<file path="src/rtl/ext_pipe_pkg.sv">
// Shared definitions for the extension unit: mode codes, address-width
// derivation and the misalignment rule used by the datapath.
package ext_pipe_pkg;

  typedef enum logic [2:0] {
    EXT_ZERO = 3'd0,
    EXT_SIGN = 3'd1,
    EXT_LUI  = 3'd2,
    EXT_LB   = 3'd3,
    EXT_LBU  = 3'd4,
    EXT_LH   = 3'd5,
    EXT_LHU  = 3'd6,
    EXT_LW   = 3'd7
  } ext_mode_e;

  // Byte-offset width for a memory word of dw bits.
  function automatic int ext_aw(input int dw);
    return $clog2(dw / 8);
  endfunction

  // Halfword loads need an even offset, word loads a multiple of four.
  // Immediate and byte modes can never be misaligned.
  function automatic logic is_misaligned(input logic [2:0] mode, input logic [1:0] lo);
    logic bad;
    bad = 1'b0;
    if ((mode == EXT_LH || mode == EXT_LHU) && lo[0])
      bad = 1'b1;
    if (mode == EXT_LW && lo != 2'b00)
      bad = 1'b1;
    return bad;
  endfunction

endpackage

</file>
<file path="src/rtl/ext_pipe_core.sv">
// Combinational extension datapath: mode decode, byte-lane selection,
// zero/sign extension and misalignment detection.
module ext_core
  import ext_pipe_pkg::*;
#(
  parameter int DATA_WIDTH = 32,
  parameter int IMM_WIDTH  = 16,
  parameter bit BIG_ENDIAN = 1'b0,
  localparam int AW = ext_aw(DATA_WIDTH)
) (
  input  logic [2:0]            mode,
  input  logic [DATA_WIDTH-1:0] data,
  input  logic [AW-1:0]         addr_lo,
  output logic [DATA_WIDTH-1:0] result,
  output logic                  err
);

  localparam int NB = DATA_WIDTH / 8;
  localparam int NH = DATA_WIDTH / 16;
  localparam int NW = DATA_WIDTH / 32;

  logic [IMM_WIDTH-1:0]  imm;
  logic [DATA_WIDTH-1:0] lui_wide;
  logic [31:0]           lui32;
  logic [7:0]            lane_b;
  logic [15:0]           lane_h;
  logic [31:0]           lane_w;
  int                    byte_i;
  int                    half_i;
  int                    word_i;

  // Pick the addressed lanes, extend according to the mode and force the
  // result to zero whenever the access is misaligned.
  always_comb begin
    imm      = data[IMM_WIDTH-1:0];
    lui_wide = DATA_WIDTH'(imm) << 16;
    lui32    = lui_wide[31:0];
    byte_i   = int'(addr_lo);
    half_i   = byte_i >> 1;
    word_i   = byte_i >> 2;
    if (BIG_ENDIAN) begin
      byte_i = NB - 1 - byte_i;
      half_i = NH - 1 - half_i;
      word_i = NW - 1 - word_i;
    end
    lane_b = data[8*byte_i +: 8];
    lane_h = data[16*half_i +: 16];
    lane_w = data[32*word_i +: 32];
    err    = is_misaligned(mode, addr_lo[1:0]);
    result = '0;
    case (mode)
      EXT_ZERO: result = DATA_WIDTH'(imm);
      EXT_SIGN: result = DATA_WIDTH'($signed(imm));
      EXT_LUI:  result = DATA_WIDTH'($signed(lui32));
      EXT_LB:   result = DATA_WIDTH'($signed(lane_b));
      EXT_LBU:  result = DATA_WIDTH'(lane_b);
      EXT_LH:   result = DATA_WIDTH'($signed(lane_h));
      EXT_LHU:  result = DATA_WIDTH'(lane_h);
      EXT_LW:   result = DATA_WIDTH'($signed(lane_w));
      default:  result = '0;
    endcase
    if (err)
      result = '0;
  end

endmodule

</file>
<file path="src/rtl/ext_pipe.sv">
// Registered extension unit: one ext_core in front of an output register
// plus a one-entry skid register so in_ready never depends on out_ready
// combinationally while still sustaining one result per cycle.
module ext_pipe
  import ext_pipe_pkg::*;
#(
  parameter int DATA_WIDTH = 32,
  parameter int IMM_WIDTH  = 16,
  parameter bit BIG_ENDIAN = 1'b0,
  localparam int AW = ext_aw(DATA_WIDTH)
) (
  input  logic                  clk,
  input  logic                  reset,
  input  logic                  in_valid,
  output logic                  in_ready,
  input  logic [2:0]            in_mode,
  input  logic [DATA_WIDTH-1:0] in_data,
  input  logic [AW-1:0]         in_addr_lo,
  output logic                  out_valid,
  input  logic                  out_ready,
  output logic [DATA_WIDTH-1:0] out_data,
  output logic                  out_err
);

  logic [DATA_WIDTH-1:0] core_data;
  logic                  core_err;

  logic                  or_valid;
  logic [DATA_WIDTH-1:0] or_data;
  logic                  or_err;
  logic                  sk_valid;
  logic [DATA_WIDTH-1:0] sk_data;
  logic                  sk_err;
  logic                  ready_q;

  logic take_in;
  logic take_out;
  logic or_load_in;
  logic or_load_sk;
  logic sk_load;
  logic or_valid_nxt;
  logic sk_valid_nxt;

  ext_core #(
    .DATA_WIDTH (DATA_WIDTH),
    .IMM_WIDTH  (IMM_WIDTH),
    .BIG_ENDIAN (BIG_ENDIAN)
  ) u_core (
    .mode    (in_mode),
    .data    (in_data),
    .addr_lo (in_addr_lo),
    .result  (core_data),
    .err     (core_err)
  );

  assign in_ready  = ready_q;
  assign out_valid = or_valid;
  assign out_data  = or_data;
  assign out_err   = or_err;

  // Decide where this cycle's data goes: a full skid drains into OR first,
  // otherwise new results land in OR when it frees up, else in the skid.
  always_comb begin
    take_in      = in_valid && ready_q;
    take_out     = or_valid && out_ready;
    or_load_in   = 1'b0;
    or_load_sk   = 1'b0;
    sk_load      = 1'b0;
    or_valid_nxt = or_valid;
    sk_valid_nxt = sk_valid;
    if (sk_valid) begin
      if (take_out) begin
        or_load_sk   = 1'b1;
        sk_valid_nxt = 1'b0;
      end
    end else if (!or_valid || take_out) begin
      or_valid_nxt = take_in;
      or_load_in   = take_in;
    end else if (take_in) begin
      sk_load      = 1'b1;
      sk_valid_nxt = 1'b1;
    end
  end

  // Output and skid registers; in_ready is held low through reset and
  // follows the next skid occupancy afterwards.
  always_ff @(posedge clk or posedge reset) begin
    if (reset) begin
      or_valid <= 1'b0;
      or_data  <= '0;
      or_err   <= 1'b0;
      sk_valid <= 1'b0;
      sk_data  <= '0;
      sk_err   <= 1'b0;
      ready_q  <= 1'b0;
    end else begin
      or_valid <= or_valid_nxt;
      sk_valid <= sk_valid_nxt;
      ready_q  <= !sk_valid_nxt;
      if (or_load_in) begin
        or_data <= core_data;
        or_err  <= core_err;
      end else if (or_load_sk) begin
        or_data <= sk_data;
        or_err  <= sk_err;
      end
      if (sk_load) begin
        sk_data <= core_data;
        sk_err  <= core_err;
      end
    end
  end

endmodule

</file>
<file path="config.mk">
export PLATFORM = ihp-sg13g2
export DESIGN_NAME = ext_pipe
export DESIGN_NICKNAME = d
export VERILOG_FILES = /design/src/rtl/ext_pipe_pkg.sv /design/src/rtl/ext_pipe_core.sv /design/src/rtl/ext_pipe.sv
export SDC_FILE = /design/constraint.sdc
export NUM_CORES = 1
export LEC_CHECK = 0
export BUFFER_PORTS_ARGS = -buffer_cell sg13g2_buf_2
export CORE_MARGIN = 22
export CORE_UTILIZATION = 49
export DETAILED_ROUTE_END_ITERATION = 7
export PLACE_DENSITY = 0.77
export SLEW_MARGIN = 40
export SYNTH_ARGS = -nofsm -noshare
export SYNTH_HDL_FRONTEND = slang
export SYNTH_SLANG_ARGS = --single-unit
</file>
<file path="constraint.sdc">
create_clock -name clk -period 1.8 [get_ports clk]
set_clock_uncertainty 0.15 [all_clocks]
set_input_delay 0.18 -clock clk [delete_from_list [all_inputs] [get_ports clk]]
set_output_delay 0.18 -clock clk [all_outputs]
set_load 0.05 [all_outputs]
</file>
<file path="ihp-sg13g2_excerpts/config.mk">
# From ihp-sg13g2/config.mk (excerpt)
# The design's config.mk overrides what is set with ?=.
export DONT_USE_CELLS += \
sg13g2_lgcp_1 \
sg13g2_sighold \
sg13g2_slgcp_1 \
sg13g2_dfrbp_2
export IO_PLACER_V ?= Metal2
export IO_PLACER_H ?= Metal3
export CORE_MARGIN ?= 17.5
export PLACE_DENSITY ?= 0.65
export MIN_ROUTING_LAYER    ?= Metal2
export MAX_ROUTING_LAYER    ?= Metal5
</file>
<file path="ihp-sg13g2_excerpts/tech.lef">
# From ihp-sg13g2/lef/sg13g2_tech.lef (excerpt)
LAYER Metal1
  TYPE ROUTING ;
  DIRECTION HORIZONTAL ;
  PITCH 0.42 ;
  WIDTH 0.16 ;
END Metal1
LAYER Metal2
  TYPE ROUTING ;
  DIRECTION VERTICAL ;
  PITCH 0.48 ;
  WIDTH 0.20 ;
END Metal2
LAYER Metal3
  TYPE ROUTING ;
  DIRECTION HORIZONTAL ;
  PITCH 0.42 ;
  WIDTH 0.20 ;
END Metal3
LAYER Metal4
  TYPE ROUTING ;
  DIRECTION VERTICAL ;
  PITCH 0.48 ;
  WIDTH 0.20 ;
END Metal4
LAYER Metal5
  TYPE ROUTING ;
  DIRECTION HORIZONTAL ;
  PITCH 0.42 ;
  WIDTH 0.20 ;
END Metal5
# From ihp-sg13g2/lef/sg13g2_stdcell.lef (excerpt)
SITE CoreSite
  CLASS CORE ;
  SIZE 0.48 BY 3.78 ;
END CoreSite
</file>
<file path="ihp-sg13g2_excerpts/setRC.tcl">
# From ihp-sg13g2/setRC.tcl (excerpt)
# kohm/um and pF/um, for estimates until the routed wires are extracted.
set_layer_rc -layer Metal2 -resistance 2.53519E-03 -capacitance 1.69121E-04
set_layer_rc -layer Metal3 -resistance 1.54329E-03 -capacitance 1.82832E-04
set_layer_rc -layer Metal4 -resistance 6.31424E-04 -capacitance 1.66454E-04
set_layer_rc -layer Metal5 -resistance 6.84051E-04 -capacitance 8.57431E-05
set_wire_rc -signal -resistance 2.07259E-03 -capacitance 1.73072E-04
set_wire_rc -clock -resistance 2.48603E-03 -capacitance 1.44812E-04
</file>
<file path="ihp-sg13g2_excerpts/cells.lib">
/* An excerpt, not the whole library; the values are those that the flow read. It holds, for a
   selection of cell families, the type with the most total area after synthesis of run 1. Some
   cells of the worst setup path after synthesis of run 1 are included. Delay tables are given for
   some arcs of that path, cut to the rows and columns near its slews and loads. Where several
   tables fit an arc's edges, the slowest sets its delay; tables that set no delay on this path are
   left out. Everything else is left out. */
/* ihp-sg13g2/lib/sg13g2_stdcell_typ_1p20V_25C.lib */
library (sg13g2_stdcell_typ_1p20V_25C) {
  delay_model : table_lookup;
  capacitive_load_unit (1,pf);
  leakage_power_unit : "1pW";
  time_unit : "1ns";
  voltage_unit : "1V";
  nom_temperature : 25;
  nom_voltage : 1.2;
  operating_conditions (sg13g2_stdcell_typ_1p20V_25C) {
    process : 1;
    temperature : 25;
    voltage : 1.2;
  }
  lu_table_template (TIMING_DELAY_7x7ds1) {
    variable_1 : input_net_transition;
    variable_2 : total_output_net_capacitance;
  }
  cell (sg13g2_a22oi_1) {
    area : 10.8486;
    cell_leakage_power : 138.865;
    pin (Y) {
      direction : "output";
      function : "!((A1*A2)+(B1*B2))";
    }
    pin (A1) {
      direction : "input";
      capacitance : 0.00310361;
      rise_capacitance : 0.00308057;
      fall_capacitance : 0.00312665;
    }
    pin (A2) {
      direction : "input";
      capacitance : 0.00309569;
      rise_capacitance : 0.00314706;
      fall_capacitance : 0.00304433;
    }
    pin (B1) {
      direction : "input";
      capacitance : 0.00303787;
      rise_capacitance : 0.00317505;
      fall_capacitance : 0.0029007;
    }
    pin (B2) {
      direction : "input";
      capacitance : 0.00301539;
      rise_capacitance : 0.00307879;
      fall_capacitance : 0.002952;
    }
  }
  cell (sg13g2_and3_1) {
    area : 12.7008;
    pin (X) {
      direction : "output";
      function : "(A*B*C)";
      timing () {
        related_pin : "A";
        timing_sense : positive_unate;
        timing_type : combinational;
        cell_rise (TIMING_DELAY_7x7ds1) {
          index_1 ("0.0966, 0.174, 0.3294");
          index_2 ("0.001, 0.0234");
          values ( \
            "0.1217, 0.197818", \
            "0.144849, 0.222502", \
            "0.178454, 0.258423" \
          );
        }
      }
    }
    pin (A) {
      direction : "input";
      capacitance : 0.00253572;
      rise_capacitance : 0.0025286;
      fall_capacitance : 0.00254283;
    }
    pin (B) {
      direction : "input";
      capacitance : 0.00251441;
      rise_capacitance : 0.00255653;
      fall_capacitance : 0.00247229;
    }
    pin (C) {
      direction : "input";
      capacitance : 0.00252248;
      rise_capacitance : 0.00257661;
      fall_capacitance : 0.00246835;
    }
  }
  cell (sg13g2_buf_2) {
    area : 9.072;
    pin (X) {
      direction : "output";
      function : "A";
      timing () {
        related_pin : "A";
        timing_sense : positive_unate;
        timing_type : combinational;
        cell_rise (TIMING_DELAY_7x7ds1) {
          index_1 ("0.0186, 0.0966");
          index_2 ("0.001, 0.0468");
          values ( \
            "0.0560683, 0.126202", \
            "0.0935084, 0.164723" \
          );
        }
      }
    }
    pin (A) {
      direction : "input";
      capacitance : 0.00261926;
      rise_capacitance : 0.002663;
      fall_capacitance : 0.00257552;
    }
  }
  cell (sg13g2_dfrbpq_1) {
    area : 48.9888;
    cell_leakage_power : 510.516;
    pin (Q) {
      direction : "output";
      function : "IQ";
      timing () {
        related_pin : "CLK";
        timing_sense : non_unate;
        timing_type : rising_edge;
        cell_rise (TIMING_DELAY_7x7ds1) {
          index_1 ("0.0186, 0.0966");
          index_2 ("0.039, 0.0648, 0.108");
          values ( \
            "0.264872, 0.336742, 0.456284", \
            "0.303134, 0.374646, 0.494267" \
          );
        }
      }
    }
    pin (CLK) {
      direction : "input";
      capacitance : 0.00276968;
      rise_capacitance : 0.00296935;
      fall_capacitance : 0.00253673;
    }
    pin (D) {
      direction : "input";
      capacitance : 0.00141962;
      rise_capacitance : 0.00140953;
      fall_capacitance : 0.00142972;
    }
    pin (RESET_B) {
      direction : "input";
      capacitance : 0.00508666;
      rise_capacitance : 0.00509659;
      fall_capacitance : 0.00507838;
    }
    ff (IQ,IQN) {
      clear : "RESET_B'";
      clocked_on : "CLK";
      next_state : "D";
    }
  }
  cell (sg13g2_mux2_1) {
    area : 18.144;
    cell_leakage_power : 246.339;
    pin (X) {
      direction : "output";
      function : "(!S*A0)+(S*A1)";
      timing () {
        related_pin : "S";
        timing_sense : negative_unate;
        timing_type : combinational;
        when : "(A0 * !A1)";
        cell_fall (TIMING_DELAY_7x7ds1) {
          index_1 ("0.174, 0.3294");
          index_2 ("0.001, 0.0234, 0.039");
          values ( \
            "0.193266, 0.259153, 0.295551", \
            "0.223782, 0.289763, 0.326061" \
          );
        }
      }
    }
    pin (A0) {
      direction : "input";
      capacitance : 0.00278055;
      rise_capacitance : 0.00282301;
      fall_capacitance : 0.00273808;
    }
    pin (A1) {
      direction : "input";
      capacitance : 0.00288461;
      rise_capacitance : 0.0029269;
      fall_capacitance : 0.00284232;
    }
    pin (S) {
      direction : "input";
      capacitance : 0.00505031;
      rise_capacitance : 0.00509659;
      fall_capacitance : 0.00500403;
    }
  }
  cell (sg13g2_nand3_1) {
    area : 9.072;
    cell_leakage_power : 87.1848;
    pin (Y) {
      direction : "output";
      function : "!(A*B*C)";
    }
    pin (A) {
      direction : "input";
      capacitance : 0.00287977;
      rise_capacitance : 0.00291574;
      fall_capacitance : 0.0028438;
    }
    pin (B) {
      direction : "input";
      capacitance : 0.00300949;
      rise_capacitance : 0.00311491;
      fall_capacitance : 0.00290407;
    }
    pin (C) {
      direction : "input";
      capacitance : 0.00297917;
      rise_capacitance : 0.00310025;
      fall_capacitance : 0.00285809;
    }
  }
  cell (sg13g2_o21ai_1) {
    area : 9.072;
    cell_leakage_power : 126.64;
    pin (Y) {
      direction : "output";
      function : "!((A1+A2)*B1)";
    }
    pin (A1) {
      direction : "input";
      capacitance : 0.00337155;
      rise_capacitance : 0.00346418;
      fall_capacitance : 0.00327892;
    }
    pin (A2) {
      direction : "input";
      capacitance : 0.0033406;
      rise_capacitance : 0.00352754;
      fall_capacitance : 0.00315366;
    }
    pin (B1) {
      direction : "input";
      capacitance : 0.00320963;
      rise_capacitance : 0.00329962;
      fall_capacitance : 0.00311964;
    }
  }
}
</file>
The excerpt's cells in the synthesized netlist of run 1 --
Instances and area:
- dfrbpq_1 | number 69, total area 3380.2 um^2
- mux2_1 | number 32, total area 580.6 um^2
- a22oi_1 | number 49, total area 531.6 um^2
- nand3_1 | number 38, total area 344.7 um^2
- o21ai_1 | number 27, total area 244.9 um^2
- buf_2 | number 18, total area 163.3 um^2
- and3_1 | number 2, total area 25.4 um^2
- other types (24) | number 203, total area 2300.7 um^2
- total | number 438, total area 7571.5 um^2

Worst setup path after synthesis of run 1, arc by arc --
OpenSTA, ideal clock, no wires.
Start of the path: path kind flip-flop to flip-flop, clock arrival at the launching flip-flop 0.0000 ns
Arc by arc:
- dfrbpq_1 | pins CLK->Q, edges rise->rise, input transition 0.0000 ns, fanout 7, output load 0.0676 pF, arc delay 0.3353 ns
- and3_1 | pins A->X, edges rise->rise, input transition 0.2801 ns, fanout 1, output load 0.0027 pF, arc delay 0.1737 ns
- buf_2 | pins A->X, edges rise->rise, input transition 0.0389 ns, fanout 6, output load 0.0208 pF, arc delay 0.0963 ns
- buf_1 | pins A->X, edges rise->rise, input transition 0.0541 ns, fanout 10, output load 0.0432 pF, arc delay 0.1860 ns
- mux2_1 | pins S->X, edges rise->fall, input transition 0.1835 ns, fanout 1, output load 0.0028 pF, arc delay 0.2006 ns
- mux2_1 | pins A1->X, edges fall->fall, input transition 0.0394 ns, fanout 1, output load 0.0014 pF, arc delay 0.1069 ns
At the end point: arrival 1.0987 ns, data required time 1.5280 ns, path slack 0.4293 ns

==> results of run 1 <==
[critical path, stage by stage (launching register included)]
cell and delay (ns):
dfrbpq_1 0.21, nand3b_1 0.18, buf_1 0.14, nand2b_1 0.19, buf_2 0.16, buf_1 0.15
a221oi_1 0.13, a21o_1 0.12
[logic make-up (layout without fill, tap and decap cells)]
kind of cell    Yosys count  after routing
simple gates            150            150
compound gates          128            128
flops                    69             69
buf+inv                  57            179
mux                      33             33
xor+xnor                  1              1
[sequential cells by signal, indices dropped and copies added, names as in the netlist]
name and count:
sk_data 32, in_ready 1, out_valid 1, out_data 32, sk_valid 1, sk_err 1
out_err 1
[routing by layer]
metal | vias to the layer above | part of all wire
Metal3 | 140 | 0.44
Metal4 | 4 | 0.042
Metal2 | 1776 | 0.52
Metal1 | 1908 | -
Metal5 | - | 0.00030
[how the worst max path moves through the flow]
| stage | startpoint | to | slack, ns | depth (start not counted) |
|---|---|---|---|---|
| 3_5_place_dp | in_mode[2] | sk_data[16] | 0.20 | 8 |
| 3_3_place_gp | in_mode[2] | sk_data[10] | 0.27 | 8 |
| 2_1_floorplan | reset | in_ready | 0.06 | 1 |
| 5_1_grt | sk_valid | sk_data[12] | 0.12 | 7 |
| 6_report | sk_valid | sk_data[12] | 0.25 | 7 |
| 4_1_cts | sk_valid | sk_data[12] | 0.25 | 7 |
[power groups by stage]
stage	logic, mW	clock network, mW	registers [mW]
after floorplan	0.878	0	3.68
after global placement	1.76	0	3.23
after detailed placement	1.79	0	3.25
after CTS	1.83	1.14	3.23
after global routing	1.96	1.21	3.27
final	1.82	1.13	3.22
[cell usage in the layout, fill, tap and decap left out, drive strengths merged]
| cell | instances |
|---|---|
| o21ai | 27 |
| xnor2 | 1 |
| nor2b | 4 |
| dlygate4sd3 | 4 |
| a21oi | 17 |
| a221oi | 11 |
| buf | 154 |
| nand2 | 21 |
| nand4 | 9 |
| nand2b | 14 |
| and3 | 2 |
| inv | 21 |
| mux2 | 32 |
| nand3b | 24 |
| a21o | 24 |
| or2 | 12 |
| nand3 | 38 |
| nor3 | 3 |
| a22oi | 49 |
| dfrbpq | 69 |
| or3 | 9 |
| and2 | 3 |
| nor2 | 11 |
| mux4 | 1 |
[final cells by class]
class | count | area [µm²] | area share
clock inverter | 11 | 59.88 | 0.006962
inverter | 10 | 54.43 | 0.006329
timing repair buffer | 141 | 1205 | 0.1401
sequential | 69 | 3380 | 0.3930
multi-input combinational | 312 | 3509 | 0.4080
clock buffer | 17 | 391.9 | 0.04557
==> flow_summary_export.csv, run 1 <==
group,metric,value,unit
grt,grt_pass1_wl,25.81,mm
floorplanning,rows,32,
routing,ant_nets,0,
worst_setup_path,r2r_end,"sk_data[12]",
worst_setup_path,ff2ff_setup_slack,0.25,ns
floorplanning,core_area,14980,µm²
logic_synthesis,synth_compound_area_frac,0.1843,
clocking,clk_latency,0.34,ns
logic_synthesis,synth-xor-area-share,0.001917,
logic_synthesis,avgSynthCellArea,17.29,µm²
timing,max_freq,644.3,MHz
worst_hold_path,worstHoldPathCells,4,
placement,gp_congestion,0.5443,
layout,fin_cells,560,
worst_hold_path,hp-start,"in_data[2]",
grt,grt_pass1_vias,3833,
layout,finalNetCount,592,
timing,setup_viol,0,
timing,whs,0.01842,ns
grt,metal4_usage,0,
worst_setup_path,crit_path_start_kind,"flip-flop",
logic_synthesis,synth_warnings,1,
timing,finalMaxSlewViolations,0,
logic_synthesis,synthSimpleGateAreaFrac,0.1953,
worst_setup_path,path_class,"reg -> reg",
clocking,cts.reportedPaths.clkPinSlew,0.04,ns
grt,overflow,0,
logic_synthesis,synthTopCellsByCount,"dfrbpq_1 (69), a22oi_1 (49), nand3_1 (38)",
worst_setup_path,endpoint_kind,"flip-flop",
timing,fin_crit_sh,0.8622,
clocking,cts.repair_timing.setup_buffer_count,0,
routing,drt_iter0_drc,379,
pwr,intPower,4.372,mW
floorplanning,dieArea,28330,µm²
routing,drt-total-wl,16.60,mm
clocking,cts_tree,"done",
floorplanning,floorplan.initialDensity,0.5056,
timing,rsz0062_at_grt,"no",
grt,grt_use_metal2,0.2091,
pwr,power_switching,1.789,mW
logic_synthesis,synthMuxAreaShare,0.08172,
routing,drc,0,
placement,dp.cells,528,
placement,dp_hpwl,13.09,mm
clocking,cts-resized-gates,0,
routing,drt-pass1-iter-count,5,
worst_setup_path,rr_worst_depth,7,
logic_synthesis,syn_area,7573,µm²
worst_hold_path,hp-class,"in -> reg",
logic_synthesis,yosys.area.top_type,"dfrbpq_1",
pwr,power.leakage,453.5,nW
logic_synthesis,yosys_register_bits,69,
pwr,pwr-share-clk,0.183,
logic_synthesis,yosysMostFrequentCell,"dfrbpq_1",
pwr,p_sw_frac,0.2904,
worst_setup_path,crit_fanout,8,
routing,dr_wl_metal3,7.277,mm
outcome,run_status,"finished with violations",
clocking,clockRootBuffer,"buf_4",
clocking,clock-sinks,69,
grt,antenna_found_initial,0,
timing,final-hold-violation-count,0,
routing,wl_metal2,8.624,mm
pwr,max-vdd-ir-drop,11080,µV
layout,drive_gt1_frac,0.1875,
logic_synthesis,ys.flop_type,"dfrbpq_1",
placement,io_buffers,75,
logic_synthesis,synth_fp_nets,479,
grt,busiest_layer,"Metal2",
layout,syn_to_final_growth,13.56,%
logic_synthesis,synth_area_leaders,"dfrbpq_1 (45%), mux2_1 (7.7%), a22oi_1 (7.0%)",
clocking,hold_buffers,4,
timing,min_period,1.552,ns
layout,fill_cells,800,
timing,worst_slack,0.2480,ns
routing,vias_per_cell,6.836,
grt,track_usage,0.08061,
layout,postLayoutCoreUtil,0.5741,
worst_setup_path,r2r-start,"sk_valid",
outcome,failed_checks,"fanout limit",
floorplanning,fp.dieH,168.3,µm
worst_setup_path,required,1.87,ns
clocking,numCtsBuffers,17,
worst_setup_path,arrival,1.62,ns
routing,avgRoutedWirePerCell,29.64,µm
grt,grt_use_metal3,0.1233,
floorplanning,n_tap_cell,0,
run,maxCapViolCount,0,
logic_synthesis,ys_seq_area_frac,0.4464,
logic_synthesis,yosysUniqueCellTypes,31,
logic_synthesis,yosysTopAreaCellShare,0.4464,
pwr,power_density,716.5,nW/µm²
routing,dr_total_vias,3828,
clocking,h-tree-depth,4,
timing,worst_pin_slew,0.4393,ns
pwr,seqPwrFrac,0.523,
floorplanning,io_pins,76,
timing,drv_fanout,1,
layout,design_area,8600,µm²
logic_synthesis,syn_inst,438,
placement,place_area,8083,µm²
placement,pre_cts_slack,0.1982,ns
pwr,power_frac_comb,0.295,
pwr,p_total,6.162,mW
worst_hold_path,min_to,"sk_data[18]",
floorplanning,die_w,168.3,µm
clocking,clockBufferDepth,2,
timing,slew_headroom,0.8248,
routing,route.metal4.wl,693,µm
logic_synthesis,synth_comb_area_leader,"simple AND/OR/NAND/NOR gates",
grt,grt_max_degree,17,
layout,n_antenna_cell,0,
timing,finalSetupTns,0,ns
No activity file was read; power rests on OpenSTA's default activity.
==> run 2: changes to the inputs <==
Settings changed: CORE_ASPECT_RATIO set to 1.1, SKIP_LAST_GASP set to 1.
==> run 2 against run 1 <==
  * The run still ends with fanout limit unresolved
  * Sequential power is essentially flat
  * Register-to-register slack lost 0.04 ns
  * Design area grew 0.76%
  * Sequential cell count is the same
  * Clock power is essentially flat
  * First-iteration DRC count shrank 16%
  * Sequential share of layout area shrank 0.30 points
  * Utilization shrank 0.31 points
  * Critical path depth grew 1
  * Maximum frequency shrank 4.2%
  * Largest cell class unchanged
==> flow_summary_export.csv, run 2 (same netlist as run 1, synthesis figures left out) <==
group,metric,value,unit
worst_setup_path,crit_buf_inv,3,
pwr,max-vdd-ir-drop,7901,µV
worst_setup_path,path_class,"in -> reg",
layout,drive_gt1_frac,0.1897,
timing,rsz0062_at_grt,"no",
routing,wl_metal2,9.230,mm
routing,drt_iter0_drc,319,
worst_setup_path,path_cells,"dlygate4sd3_1 -> buf_2 -> nand3b_1 -> nor2_2 -> nor2_2 -> buf_1 -> a22oi_1 -> o21ai_1",
timing,max_freq,617.0,MHz
worst_hold_path,hp-class,"in -> reg",
grt,overflow,0,
clocking,clock-sinks,69,
timing,finalSetupTns,0,ns
clocking,clockBufferDepth,2,
timing,worst_pin_slew,0.3759,ns
layout,fill_cells,822,
worst_setup_path,endpoint_kind,"flip-flop",
floorplanning,io_pins,76,
worst_setup_path,crit_path_start_kind,"input pin",
grt,grt_pass1_wl,26.78,mm
run,maxCapViolCount,0,
routing,drc,0,
floorplanning,core_area,15180,µm²
worst_setup_path,critPathTopFamily,"buffers and inverters",
routing,drt-pass1-iter-count,4,
timing,setup_viol,0,
grt,track_usage,0.08283,
outcome,failed_checks,"fanout limit",
timing,slew_headroom,0.8501,
layout,multi_input_area,3509,µm²
routing,route.metal4.wl,914,µm
worst_setup_path,crit_start,"in_valid",
layout,n_antenna_cell,0,
routing,avgRoutedWirePerCell,30.63,µm
outcome,run_status,"finished with violations",
worst_setup_path,ff2ff_setup_slack,0.21,ns
layout,seq_area,3380,µm²
clocking,numCtsBuffers,17,
grt,grt_max_degree,17,
timing,drv_fanout,1,
routing,vias_per_cell,6.973,
clocking,clockRootBuffer,"buf_4",
grt,metal4_usage,0.001906,
worst_setup_path,r2r_end,"out_data[13]",
floorplanning,rows,34,
worst_setup_path,crit_path_end,"out_data[13]",
floorplanning,n_tap_cell,0,
worst_setup_path,r2r-start,"sk_valid",
layout,postLayoutCoreUtil,0.5710,
clocking,cts.reportedPaths.clkPinSlew,0.03,ns
placement,gp_congestion,0.5265,
clocking,cts-resized-gates,0,
clocking,h-tree-depth,4,
worst_setup_path,arrival,1.67,ns
grt,busiest_layer,"Metal2",
layout,layout_common_cells,"buf_2 (81), dfrbpq_1 (69), buf_1 (57)",
floorplanning,fp.dieH,174.4,µm
layout,layout_commonest_cell,"buf_2",
worst_setup_path,cp.depth,8,
grt,grt_use_metal3,0.1197,
placement,dp_hpwl,13.50,mm
grt,grt_use_metal2,0.2214,
layout,syn_to_final_growth,14.42,%
routing,dr_wl_metal3,7.128,mm
placement,io_buffers,75,
grt,grt_pass1_vias,3927,
worst_setup_path,cp_slowest_cell,"dlygate4sd3_1",
timing,min_period,1.621,ns
worst_setup_path,rr_worst_depth,6,
timing,final-hold-violation-count,0,
timing,fin_crit_sh,0.9004,
worst_setup_path,crit_path_max_incr_delay,0.34,ns
clocking,clk_latency,0.33,ns
worst_setup_path,crit_fanout,8,
pwr,p_total,6.191,mW
pwr,power.leakage,461.9,nW
routing,dr_total_vias,3933,
routing,drt-total-wl,17.27,mm
grt,antenna_found_initial,0,
worst_setup_path,cpMostUsedCell,"nor2_2",
floorplanning,dieArea,28340,µm²
layout,finalNetCount,596,
floorplanning,die_w,162.5,µm
worst_setup_path,required,1.85,ns
pwr,power_density,714.5,nW/µm²
floorplanning,floorplan.initialDensity,0.4990,
timing,finalMaxSlewViolations,0,
clocking,cts_tree,"done",
routing,ant_nets,0,
[run 2: what timing repair did]
action	CTS	global route
hold buffers	6	0
setup buffers	0	0
endpoints found under the hold margin	6	0
[run 2: how the worst min path moves through the flow]
| stage | from | endpoint | slack (ns) | cells past startpoint |
|---|---|---|---|---|
| after detailed placement | sk_err | sk_err | 0.15 | 2 |
| after floorplan | out_ready | sk_valid | 0.12 | 1 |
| after global placement | sk_data[7] | sk_data[7] | 0.14 | 2 |
| after global routing | reset | in_ready | 0.02 | 2 |
| after CTS | in_data[3] | sk_data[19] | 0.002 | 4 |
| final | in_data[3] | sk_data[19] | 0.02 | 4 |
[run 2: report_power, final]
group / internal [mW] / total (mW) / switching [mW]
clock: 0.687 / 1.12 / 0.430
combinational: 0.696 / 1.84 / 1.14
sequential: 2.99 / 3.24 / 0.243
[run 2: worst register-to-register path: cells and delay by family, from the launching register on]
kind	cells	stage delay, ns
buffers and inverters	1	0.21
AO/OA/AOI/OAI	2	0.26
AND/OR/NAND/NOR	3	0.63
flip-flops	1	0.21
[run 2: routing by layer]
layer | up-vias | share of wire
Metal4 | 0 | 0.053
Metal5 | - | 0
Metal1 | 1912 | -
Metal3 | 150 | 0.41
Metal2 | 1871 | 0.53
[run 2: through the flow]
stage	hold WS [ns]	cells	cell area [µm²]	worst slack, ns
global route	0.01837	564	8666	0.06962
finish	0.01859	564	8666	0.1793
CTS	0.001909	564	8666	0.1925
detailed placement	0.1538	530	8116	0.2013
global placement	0.1426	530	8116	0.2838
floorplan	0.1206	438	7573	0.05778
[run 2: layout make-up]
type	count	area share
clock buffer	17	0.04523
inverter	10	0.006281
timing repair buffer	145	0.1466
clock inverter	11	0.006910
multi-input combinational	312	0.4049
sequential	69	0.3901
==> run 3: changes to the inputs <==
Settings changed: HOLD_SLACK_MARGIN set to 0.15, RECOVER_POWER set to 50.
==> run 3 against run 2 <==
  * The run still ends with fanout limit unresolved
  * Register-to-register slack worse by 0.03 ns
  * Wire length up 7.0%
  * Power up 0.27%
  * Global-route usage increased by 0.63 points
  * Utilization up 4.6 points
  * Via count rose by 9.1%
  * Clock power about the same
  * First-iteration DRC count is 29% higher
  * Worst setup slack worse by 0.070 ns
  * Critical path depth did not move
  * Non-clock buffer count rose by 48
  * Critical endpoint is now sk_data[27]
  * Largest cell class unchanged
==> flow_summary_export.csv, run 3 (same netlist as run 1, synthesis figures left out) <==
group,metric,value,unit
outcome,run_status,"finished with violations",
outcome,failed_checks,"fanout limit",
timing,min_period,1.691,ns
worst_setup_path,cpMostUsedCell,"dlygate4sd3_1",
clocking,cts.reportedPaths.clkPinSlew,0.03,ns
clocking,clock-sinks,69,
clocking,clockBufferDepth,2,
worst_setup_path,r2r_end,"out_data[13]",
layout,syn_to_final_growth,23.72,%
placement,place_area,8116,µm²
worst_hold_path,worstHoldPathCells,2,
routing,ant_nets,0,
pwr,max-vdd-ir-drop,6933,µV
worst_setup_path,path_cells,"buf_2 -> and2_1 -> buf_1 -> a22oi_1 -> dlygate4sd3_1 -> nand2b_1 -> dlygate4sd3_1 -> a21oi_1",
clocking,clk_latency,0.34,ns
worst_setup_path,crit_path_max_incr_delay,0.42,ns
worst_hold_path,hp-class,"reg -> reg",
clocking,cts.repair_timing.setup_buffer_count,0,
pwr,power.leakage,436.9,nW
timing,setup_viol,0,
worst_setup_path,endpoint_kind,"flip-flop",
clocking,hold_buffers,54,
worst_setup_path,arrival,1.75,ns
floorplanning,fp.dieH,174.4,µm
grt,overflow,0,
layout,drive_gt1_frac,0.1160,
clocking,cts-resized-gates,0,
grt,grt_pass1_wl,28.90,mm
worst_setup_path,crit_fanout,8,
routing,route.metal4.wl,1.693,mm
timing,finalMaxSlewViolations,0,
floorplanning,io_pins,76,
routing,vias_per_cell,7.010,
floorplanning,floorplan.initialDensity,0.4990,
grt,grt_pass1_vias,4248,
placement,dp_hpwl,13.50,mm
clocking,numCtsBuffers,17,
clocking,h-tree-depth,4,
routing,drt-pass1-iter-count,4,
layout,layout_commonest_cell,"buf_1",
worst_setup_path,ff2ff_setup_slack,0.18,ns
clocking,clockRootBuffer,"buf_4",
worst_setup_path,cp_slowest_cell,"dlygate4sd3_1",
grt,antenna_found_initial,0,
floorplanning,dieArea,28340,µm²
floorplanning,n_tap_cell,0,
routing,drc,0,
floorplanning,die_w,162.5,µm
layout,n_antenna_cell,0,
layout,finalNetCount,644,
clocking,cts_tree,"done",
pwr,power_density,662.5,nW/µm²
run,maxCapViolCount,0,
timing,worst_pin_slew,0.3718,ns
floorplanning,core_area,15180,µm²
floorplanning,rows,34,
worst_setup_path,required,1.86,ns
routing,wl_metal2,9.489,mm
timing,fin_crit_sh,0.9393,
layout,fill_cells,745,
layout,layout_common_cells,"buf_1 (93), dfrbpq_1 (69), dlygate4sd3_1 (54)",
worst_setup_path,path_class,"in -> reg",
routing,dr_total_vias,4290,
routing,drt-total-wl,18.49,mm
grt,track_usage,0.08911,
grt,grt_max_degree,17,
timing,finalSetupTns,0,ns
worst_setup_path,r2r-start,"sk_valid",
timing,max_freq,591.4,MHz
routing,dr_wl_metal3,7.277,mm
timing,drv_fanout,1,
placement,gp_congestion,0.5265,
timing,slew_headroom,0.8517,
worst_setup_path,crit_path_start_kind,"input pin",
routing,drt_iter0_drc,411,
routing,top_layer_used,"Metal5",
timing,final-hold-violation-count,0,
timing,rsz0062_at_grt,"no",
routing,avgRoutedWirePerCell,30.21,µm
placement,io_buffers,75,
worst_setup_path,rr_worst_depth,6,
worst_hold_path,hp-start,"out_err",
worst_hold_path,min_to,"out_err",
pwr,p_total,6.208,mW
layout,design_area,9370,µm²
[run 3: cell type report]
cell class / instances / area, µm² / share of cell area
Multi-Input combinational cell: 312 / 3509 / 0.3745
Sequential cell: 69 / 3380 / 0.3608
Timing Repair Buffer: 193 / 1974 / 0.2107
Clock buffer: 17 / 391.9 / 0.04183
Clock inverter: 11 / 59.88 / 0.006390
Inverter: 10 / 54.43 / 0.005809
[run 3: how the worst max path moves through the flow]
| stage | start | to | slack (ns) | depth (start not counted) |
|---|---|---|---|---|
| 2_1_floorplan | reset | in_ready | 0.06 | 1 |
| 3_3_place_gp | in_addr_lo[1] | sk_data[9] | 0.28 | 8 |
| 3_5_place_dp | in_addr_lo[1] | sk_data[9] | 0.20 | 8 |
| 4_1_cts | in_mode[0] | sk_data[31] | 0.18 | 8 |
| 5_1_grt | in_mode[0] | sk_data[28] | 0.07 | 8 |
| 6_report | in_mode[0] | sk_data[27] | 0.11 | 8 |
[run 3: layer usage]
metal,vias to the layer above,track usage
Metal1,2016,-
Metal2,2022,0.2349
Metal3,246,0.1235
Metal4,6,0.01207
Metal5,-,0
[run 3: worst max-delay path, delay by kind of cell]
family / cells / cell delay [ns]
AO/OA/AOI/OAI: 2 / 0.19
buffers and inverters: 4 / 1.11
AND/OR/NAND/NOR: 2 / 0.27
[run 3: metrics by stage]
step           worst slack [ns]  cells    util  hold WS [ns]
4_1_cts                  0.1815    612  0.6227        0.1522
5_1_grt                 0.06601    612  0.6174        0.1599
6_report                 0.1092    612  0.6174        0.1626
3_3_place_gp             0.2838    530  0.5348        0.1426
3_5_place_dp             0.2013    530  0.5348        0.1538
2_1_floorplan           0.05778    438       -        0.1206
[run 3: report_power, final]
| part | internal [mW] | switching, mW |
|---|---|---|
| registers | 2.99 | 0.239 |
| clock network | 0.687 | 0.433 |
| logic | 0.696 | 1.16 |
| total | 4.38 | 1.83 |
